[src/rtl/fifo_sched_pkg.sv]
// Shared types and helpers for the FIFO read scheduler.
package fifo_sched_pkg;

  localparam int unsigned MAX_ID_WIDTH = 4;

  typedef enum logic {
    IDLE  = 1'b0,
    BURST = 1'b1
  } state_e;

  typedef struct packed {
    logic                    valid;
    logic [MAX_ID_WIDTH-1:0] id;
    logic                    last;
  } tag_t;

  function automatic int unsigned id_width(input int unsigned n);
    return (n <= 2) ? 1 : $clog2(n);
  endfunction

endpackage

[src/rtl/rr_arbiter.sv]
// Combinational round-robin picker: first eligible index at or after ptr, wrapping.
module rr_arbiter #(
  parameter int unsigned N     = 4,
  parameter int unsigned IDX_W = 2
) (
  input  logic [N-1:0]     eligible,
  input  logic [IDX_W-1:0] ptr,
  output logic [N-1:0]     winner_c,
  output logic [IDX_W-1:0] winner_idx_c,
  output logic             any_c
);

  logic [IDX_W:0]   sum;
  logic [IDX_W-1:0] cand;

  always_comb begin
    winner_c     = '0;
    winner_idx_c = '0;
    any_c        = 1'b0;
    sum          = '0;
    cand         = '0;
    for (int unsigned i = 0; i < N; i++) begin
      sum = {1'b0, ptr} + (IDX_W+1)'(i);
      if (sum >= (IDX_W+1)'(N)) begin
        sum = sum - (IDX_W+1)'(N);
      end
      cand = sum[IDX_W-1:0];
      if (!any_c && eligible[cand]) begin
        any_c          = 1'b1;
        winner_c[cand] = 1'b1;
        winner_idx_c   = cand;
      end
    end
  end

endmodule

[src/rtl/fifo_read_sched.sv]
// Round-robin burst scheduler owning the read port of a single FIFO;
// tags returning read data with requester id and last-word flag.
module fifo_read_sched
  import fifo_sched_pkg::*;
#(
  parameter  int unsigned NUM_REQ    = 4,
  parameter  int unsigned ADDR_WIDTH = 13,
  parameter  int unsigned DATA_WIDTH = 16,
  parameter  int unsigned LATENCY    = 2,
  parameter  int unsigned LEN_WIDTH  = 8,
  localparam int unsigned ID_WIDTH   = id_width(NUM_REQ)
) (
  input  logic                         clk,
  input  logic                         reset_n,
  input  logic [NUM_REQ-1:0]           req,
  input  logic [NUM_REQ*LEN_WIDTH-1:0] req_len,
  output logic [NUM_REQ-1:0]           grant,
  output logic [NUM_REQ-1:0]           done,
  output logic                         fifo_ord,
  input  logic [ADDR_WIDTH:0]          fifo_full_count,
  input  logic [DATA_WIDTH-1:0]        fifo_odata,
  input  logic                         fifo_odata_valid,
  input  logic                         fifo_underflow,
  output logic [DATA_WIDTH-1:0]        out_data,
  output logic                         out_valid,
  output logic [ID_WIDTH-1:0]          out_id,
  output logic                         out_last,
  output logic                         err
);

  localparam int unsigned CNT_W = ADDR_WIDTH + 1;
  localparam int unsigned CMP_W = (LEN_WIDTH > CNT_W) ? LEN_WIDTH : CNT_W;

  state_e               state_q, state_d;
  logic [LEN_WIDTH-1:0] cnt_q, cnt_d;
  logic [ID_WIDTH-1:0]  ptr_q, ptr_d;
  logic [ID_WIDTH-1:0]  id_q, id_d;
  logic [NUM_REQ-1:0]   grant_q, grant_d;
  logic                 ord_q, ord_d;
  logic                 err_q, err_d;
  tag_t                 pipe_q [LATENCY];
  tag_t                 pipe_d [LATENCY];
  tag_t                 tag_out;

  logic [LEN_WIDTH-1:0] len_arr [NUM_REQ];
  logic [NUM_REQ-1:0]   eligible;
  logic [NUM_REQ-1:0]   win_onehot;
  logic [ID_WIDTH-1:0]  win_idx;
  logic                 win_any;

  // A request is eligible only if the whole burst is already readable.
  always_comb begin
    eligible = '0;
    for (int unsigned i = 0; i < NUM_REQ; i++) begin
      len_arr[i]  = req_len[i*LEN_WIDTH +: LEN_WIDTH];
      eligible[i] = req[i] && (len_arr[i] != '0) &&
                    (CMP_W'(len_arr[i]) <= CMP_W'(fifo_full_count));
    end
  end

  rr_arbiter #(
    .N     (NUM_REQ),
    .IDX_W (ID_WIDTH)
  ) u_arb (
    .eligible     (eligible),
    .ptr          (ptr_q),
    .winner_c     (win_onehot),
    .winner_idx_c (win_idx),
    .any_c        (win_any)
  );

  always_comb begin
    state_d = state_q;
    cnt_d   = cnt_q;
    ptr_d   = ptr_q;
    id_d    = id_q;
    grant_d = '0;
    ord_d   = 1'b0;
    unique case (state_q)
      IDLE: begin
        if (win_any) begin
          state_d = BURST;
          cnt_d   = len_arr[win_idx] - LEN_WIDTH'(1);
          ptr_d   = (win_idx == ID_WIDTH'(NUM_REQ - 1)) ? '0 : win_idx + ID_WIDTH'(1);
          id_d    = win_idx;
          grant_d = win_onehot;
          ord_d   = 1'b1;
        end
      end
      BURST: begin
        if (cnt_q == '0) begin
          state_d = IDLE;
        end else begin
          cnt_d = cnt_q - LEN_WIDTH'(1);
          ord_d = 1'b1;
        end
      end
      default: state_d = IDLE;
    endcase
  end

  // Tag pipeline tracks each read through the FIFO's fixed latency.
  always_comb begin
    pipe_d[0].valid = ord_q;
    pipe_d[0].id    = MAX_ID_WIDTH'(id_q);
    pipe_d[0].last  = ord_q && (cnt_q == '0);
    for (int unsigned i = 1; i < LATENCY; i++) begin
      pipe_d[i] = pipe_q[i-1];
    end
  end

  assign tag_out = pipe_q[LATENCY-1];
  assign err_d   = err_q || fifo_underflow || (fifo_odata_valid != tag_out.valid);

  always_ff @(posedge clk or negedge reset_n) begin
    if (!reset_n) begin
      state_q <= IDLE;
      cnt_q   <= '0;
      ptr_q   <= '0;
      id_q    <= '0;
      grant_q <= '0;
      ord_q   <= 1'b0;
      err_q   <= 1'b0;
      for (int unsigned i = 0; i < LATENCY; i++) begin
        pipe_q[i] <= '0;
      end
    end else begin
      state_q <= state_d;
      cnt_q   <= cnt_d;
      ptr_q   <= ptr_d;
      id_q    <= id_d;
      grant_q <= grant_d;
      ord_q   <= ord_d;
      err_q   <= err_d;
      for (int unsigned i = 0; i < LATENCY; i++) begin
        pipe_q[i] <= pipe_d[i];
      end
    end
  end

  always_comb begin
    done = '0;
    for (int unsigned i = 0; i < NUM_REQ; i++) begin
      done[i] = tag_out.valid && tag_out.last && (tag_out.id == MAX_ID_WIDTH'(i));
    end
  end

  assign grant     = grant_q;
  assign fifo_ord  = ord_q;
  assign err       = err_q;
  assign out_data  = fifo_odata;
  assign out_valid = fifo_odata_valid;
  assign out_id    = tag_out.valid ? tag_out.id[ID_WIDTH-1:0] : '0;
  assign out_last  = tag_out.valid && tag_out.last;

endmodule
[config.mk]
export PLATFORM = ihp-sg13g2
export DESIGN_NAME = fifo_read_sched
export DESIGN_NICKNAME = d
export VERILOG_FILES = /design/src/rtl/fifo_sched_pkg.sv /design/src/rtl/rr_arbiter.sv /design/src/rtl/fifo_read_sched.sv
export SDC_FILE = /design/constraint.sdc
export NUM_CORES = 1
export LEC_CHECK = 0
export ABC_AREA = 1
export ABC_CLOCK_PERIOD_IN_PS = 3500
export BUFFER_PORTS_ARGS = -buffer_cell sg13g2_buf_2
export CAP_MARGIN = 30
export CORE_MARGIN = 20
export CORE_UTILIZATION = 50
export DETAILED_ROUTE_END_ITERATION = 6
export PLACE_DENSITY = 0.78
export SYNTH_ARGS = -nofsm -noshare
export SYNTH_HDL_FRONTEND = slang
export SYNTH_SLANG_ARGS = --single-unit
[constraint.sdc]
create_clock -name clk -period 3.5 [get_ports clk]
set_input_delay 1.05 -clock clk [delete_from_list [all_inputs] [get_ports clk]]
set_output_delay 1.05 -clock clk [all_outputs]
set_load 0.01 [all_outputs]
==> results of run 1 <==
==> logic make-up (layout without fill, tap and decap cells) <==
logic type                Yosys count  after routing
DFF                                26             26
xor gates and xnor gates            5              5
buffers and inverters              90            161
and+or+nand+nor                   260            260
AOI/OAI and AO/OA                  67             67
==> state kept, by name (all words and copies together) (netlist names) <==
register,flops
cnt_q,8
err,1
fifo_ord,1
grant,4
id_q,2
pipe_d,4
pipe_q,4
ptr_q,2
==> where the power goes <==
| part | switching (mW) | internal [mW] |
|---|---|---|
| clock network | 0.0590 | 0.0545 |
| logic | 0.461 | 0.261 |
| registers | 0.0320 | 0.525 |
| total | 0.552 | 0.840 |
==> routing by layer <==
metal / GRT usage [%] / part of all wire [%]
Metal2: 20.80 / 53
Metal3: 12.23 / 43
Metal4: 0.2686 / 4.2
Metal5: 0 / 0
==> cell usage in the layout, fill, tap and decap left out <==
master and instances:
dfrbpq_1 26, and2_1 5, nor3_1 6, nand4_1 3, nand2_1 87, a21oi_1 24, nand2_2 16, nand2b_1 11
a221oi_1 1, nand3_1 46, nand3b_1 1, and3_1 1, nor2_1 55, xnor2_1 5, nor3_2 6, buf_1 19
inv_4 4, a21o_1 2, o21ai_1 30, a21oi_2 1, or2_1 1, nor2_2 4, buf_4 5, inv_1 61
buf_2 68, a22oi_1 9, inv_2 4, nor2b_1 6, nor4_1 12
==> area by class of cell <==
type	instances	area [um^2]
fillers	559	3772
multi-input cells	332	2930
clock inverters	2	10.89
inverters	67	393.7
repair buffers	87	754.8
flip-flops and latches	26	1274
clock buffers	5	72.58
==> worst max-delay path by stage <==
stage                            start       end  slack [ns]  cells after the start
finish              fifo_full_count[5]  cnt_q[7]        0.30                     27
global route               req_len[10]  cnt_q[7]        0.05                     28
CTS                        req_len[10]  cnt_q[7]        0.33                     27
detailed placement  fifo_full_count[5]  cnt_q[6]        0.13                     26
global placement           req_len[10]  cnt_q[7]        0.16                     27
floorplan           fifo_full_count[3]  cnt_q[7]        0.46                     27
==> per-stage QoR <==
stage | power, mW | instances | instance area [um^2] | utilization, % | setup slack, ns
detailed placement | 1.274 | 512 | 5352 | 58.13 | 0.1339
global placement | 1.257 | 512 | 5352 | 58.13 | 0.1601
global route | 1.498 | 519 | 5436 | 59.03 | 0.05356
finish | 1.393 | 519 | 5436 | 59.03 | 0.2965
floorplan | 1.097 | 448 | 4788 | - | 0.4648
CTS | 1.388 | 519 | 5436 | 59.03 | 0.3344
==> results.ini, run 1 <==
[drt]
wl_metal2_mm=5.958
dr_wl_metal3_mm=4.848
firstDrtPassIters=4
postRouteAntennaNets=0
first_iter_violations=170
drcViolationCount=0
via_per_inst=5.753
wl_metal4_um=478
wire_per_inst_um=21.74
drt_wl_total_mm=11.29
vias=2986

[yosys]
ys.warnings.count=1
synthTopCellsByArea=dfrbpq_1 27%, nand2_1 13%, nand3_1 8.7%
synth_compound_area_share_pct=13.41
ys_ff_latch=26
yosysTopAreaCellShare_pct=26.60
synth_area_um2=4788
synth.avg_cell_area_um2=10.69
synth.most_common_cell=nand2_1
yosys.area.top_type=dfrbpq_1
muxShareOfSynthArea_pct=0
synthTopCellsByCount=87 x nand2_1, 59 x inv_1, 55 x nor2_1
synthSimpleGateAreaFrac_pct=46.27
synth.distinct_cells=29
synth_fp_nets=518
synth_comb_area_leader=simple AND/OR/NAND/NOR gates
synth_flop_cell=dfrbpq_1
yosysSeqAreaShare_pct=26.60
postSynthCellCount=448
synthXorXnorAreaFrac_pct=1.516

[timing]
max_slew_margin_pct=88.33
setup_tns_ns=0
slew_violations=0
finalClockSkew_ns=0.004671
finalSetupViolCount=0
fin_crit_ns=3.203
holdWs_ns=0.1969
fmax_mhz=312.2
drv_fanout=0
tightest_slew_ns=0.2927
rsz0062_at_grt=false
report.final.hold_viol_count=0
finalCritPeriodShare_pct=91.53

[cts]
ctsHoldBuffers=0
cts_tree=done
cts_sinks=26
clk_pin_slew_ns=0.05
clk_latency_ns=0.19
clockRootBuffer=buf_4
cts_buffer_depth=2
htree_levels=2
cts_buffers=5
cts_resized=0
postCtsSetupBuffers=0

[worst_setup_path]
arrival_ns=3.28
reg2reg_slack_ns=1.19
slowest_stage=nor3_2
critPathMaxStageDelay_ns=0.13
r2r-start=ptr_q[0]
endpoint_kind=register
crit_type=in2reg
worstRegToRegCells=20
crit_family=simple AND/OR/NAND/NOR gates
crit_fanout=7
critPathLaunchType=input pin
crit_required_ns=3.58
r2r_end=cnt_q[7]
worst-path-buf-inv=4

[die]
fp.dieW_um=137.9
core_area_um2=9208
io_pins=100
fp-row-count=25
die_h_um=137.9
taps=0
initial_core_util_pct=52.00
die_area_um2=19010

[pwr]
ir_worst_vdd_uv=3201
p_leak_nw=255.8
p_per_area_nw_per_um2=256.3

[min_path]
min_path_cells=0
hold_start=pipe_d[0]
hold_path_class=reg2reg
min_to=pipe_q[0]

[placed_design]
port_buffers=67
hpwl_mm=9.804
gp_congestion=0.5555

[global_route]
grt_remaining_overflow=0
grt_pass1_vias=2967
grt_antenna_before_repair=0
grt_pass1_wl_mm=17.95
grt_max_degree=9
grt.total_usage_pct=8.052

[status]
status=finished clean

[final_layout]
drive_gt1_share_pct=20.81
layout.nets=589
diodes=0
synthToLayoutAreaGrowth_pct=13.53

[run]
cap_viol_max_count=0

Note: power is estimated with default switching activity, not from simulation.
==> run 2: changes to the inputs <==
- PLACE_DENSITY: 0.78 -> 0.79
- SYNTH_HIERARCHICAL: default -> 1
==> results.ini, run 2 <==
[timing]
max_slew_margin_pct=89.50  ; +1.2 points
finalCritPeriodShare_pct=97.00  ; +5.5 points
tightest_slew_ns=0.2634  ; -0.02928 ns
slew_violations=0  ; unchanged
finalClockSkew_ns=0.001778  ; -0.002894 ns
rsz0062_at_grt=true
fmax_mhz=294.6  ; -5.6%
finalSetupViolCount=0  ; unchanged
fin_crit_ns=3.395  ; +0.1915 ns
fin_ws_ns=0.1050  ; -0.1915 ns
report.final.hold_viol_count=0  ; unchanged
drv_fanout=0  ; unchanged

[final_layout]
synthToLayoutAreaGrowth_pct=19.76
largest_register_ffs=8  ; unchanged
drive_gt1_share_pct=23.47  ; +2.7 points
layout_commonest_cell=nand2_1
layout.nets=560  ; -4.9%
regMostFlops=cnt_q
diodes=0  ; unchanged
layout_common_cells=73 x nand2_1, 68 x buf_2, 59 x inv_1, 44 x buf_1
ff_latch_area_um2=1274  ; unchanged
final_area_um2=5300  ; -2.5%
nFillCells=496  ; -11%
multi_input_area_um2=2500  ; -15%

[die]
initial_core_util_pct=52.12  ; +0.12 points
core_area_um2=8491  ; -7.8%
die_area_um2=17980  ; -5.4%
fp.dieW_um=134.1  ; -2.7%
taps=0  ; unchanged
io_pins=100  ; unchanged
die_h_um=134.1  ; -2.7%
fp-row-count=24  ; -4.0%

[yosys]
synth.distinct_cells=31  ; +6.9%
yosysSeqAreaShare_pct=28.79  ; +2.2 points
yosysTopAreaCellShare_pct=28.79  ; +2.2 points
synth_area_um2=4425  ; -7.6%
synth.avg_cell_area_um2=11.26  ; +5.4%
yosys.area.top_type=dfrbpq_1
synth_flop_cell=dfrbpq_1
synth.most_common_cell=nand2_1
ys.warnings.count=4  ; +3
synthTopCellsByArea=dfrbpq_1 29%, nand2_1 14%, inv_1 7.6%
ys_ff_latch=26  ; unchanged
synthTopCellsByCount=83 x nand2_1, 62 x inv_1, 31 x nor2_1
postSynthCellCount=393  ; -12%
synth_fp_nets=463  ; -11%

[cts]
cts_buffer_depth=2  ; unchanged
ctsHoldBuffers=0  ; unchanged
clk_latency_ns=0.18  ; about the same
cts_tree=done
cts_sinks=26  ; unchanged
cts_buffers=5  ; unchanged
htree_levels=2  ; unchanged
clk_pin_slew_ns=0.04  ; about the same
clockRootBuffer=buf_4

[worst_setup_path]
worstRegToRegCells=18  ; -10%
worst-path-buf-inv=4  ; unchanged
r2r_end=cnt_q[7]
crit_family=simple AND/OR/NAND/NOR gates
endpoint_kind=register
critPathMaxStageDelay_ns=0.26  ; +0.13 ns
arrival_ns=3.47  ; +0.19 ns
crit_fanout=7  ; unchanged
r2r-start=ptr_q[0]
crit_required_ns=3.57  ; about the same
crit_type=in2reg
slowest_stage=a221oi_1
reg2reg_slack_ns=1.22  ; +0.03 ns
critPathLaunchType=input pin

[status]
status=finished clean

[placed_design]
port_buffers=67  ; unchanged
dpl_cell_area_um2=4997  ; -6.6%
gp_congestion=0.5837  ; +5.1%
hpwl_mm=8.468  ; -14%
pre_cts_ws_ns=-0.1111  ; -0.2450 ns

[global_route]
grt_remaining_overflow=0  ; unchanged
grt_pass1_vias=2635  ; -11%
grt_antenna_before_repair=0  ; unchanged
grt_max_degree=9  ; unchanged
grt.total_usage_pct=7.424  ; -0.63 points
grt_pass1_wl_mm=15.42  ; -14%

[min_path]
hold_start=pipe_d[0]
min_to=pipe_q[0]
min_path_cells=0  ; unchanged
hold_path_class=reg2reg

[drt]
via_per_inst=5.788  ; +0.60%
postRouteAntennaNets=0  ; unchanged
firstDrtPassIters=4  ; unchanged
vias=2836  ; -5.0%
drt_wl_total_mm=10.08  ; -11%
first_iter_violations=193  ; +14%
drcViolationCount=0  ; unchanged
wire_per_inst_um=20.56  ; -5.4%

[pwr]
power.total_mw=1.593  ; +14%
p_leak_nw=224.4  ; -12%
p_per_area_nw_per_um2=300.6  ; +17%
ir_worst_vdd_uv=4814  ; +50%

[run]
cap_viol_max_count=0  ; unchanged

-- run 2: repair_timing --
item                                    in CTS  in global routing
endpoints found under the setup margin       0                  6
setup buffers                                0                  9
resized for setup                            0                 32
-- run 2: cells by family (layout without fill, tap and decap cells) --
kind of cell,count (synthesis),after routing,share of synthesized area [%]
DFF,26,26,28.79
AOI/OAI and AO/OA,85,85,19.01
xor gates and xnor gates,4,4,1.312
and+or+nand+nor,186,186,34.65
buffers and inverters,92,189,16.24
-- run 2: metrics by stage --
stage	std cells	hold WS (ns)	setup TNS, ns	utilization [%]
2_1_floorplan	393	0.1836	0	-
3_3_place_gp	474	0.1842	-0.1908	58.85
3_5_place_dp	474	0.1842	-0.2485	58.85
4_1_cts	481	0.1965	0	59.83
5_1_grt	490	0.1977	-0.4702	62.41
6_report	490	0.1962	0	62.41
-- run 2: area by class of cell --
type                    instances  area share (%)
clock inverters                 2          0.2054
multi-input cells             275           47.18
flip-flops and latches         26           24.03
repair buffers                116           19.51
inverters                      66           7.703
clock buffers                   5           1.369
-- run 2: worst max-delay path by stage --
stage	start	endpoint	slack (ns)	cells past startpoint
after floorplan	req_len[1]	cnt_q[6]	0.22	27
after detailed placement	req_len[1]	cnt_q[7]	-0.11	30
final	fifo_full_count[2]	cnt_q[7]	0.11	28
after global routing	fifo_full_count[2]	cnt_q[7]	-0.17	28
after CTS	req_len[1]	cnt_q[7]	0.08	30
after global placement	req_len[1]	cnt_q[6]	-0.08	29
-- run 2: where the power goes --
| group | switching [mW] | internal [mW] | total [mW] |
|---|---|---|---|
| combinational | 0.547 | 0.375 | 0.922 |
| clock | 0.0545 | 0.0544 | 0.109 |
| sequential | 0.0397 | 0.523 | 0.562 |
| total | 0.641 | 0.952 | 1.59 |
-- run 2: layer usage --
metal | vias up | wire, um | track usage (%)
Metal1 | 1497 | - | -
Metal2 | 1247 | 5091 | 18.30
Metal3 | 92 | 4562 | 12.10
Metal4 | 0 | 422 | 0.05328
Metal5 | - | 0 | 0
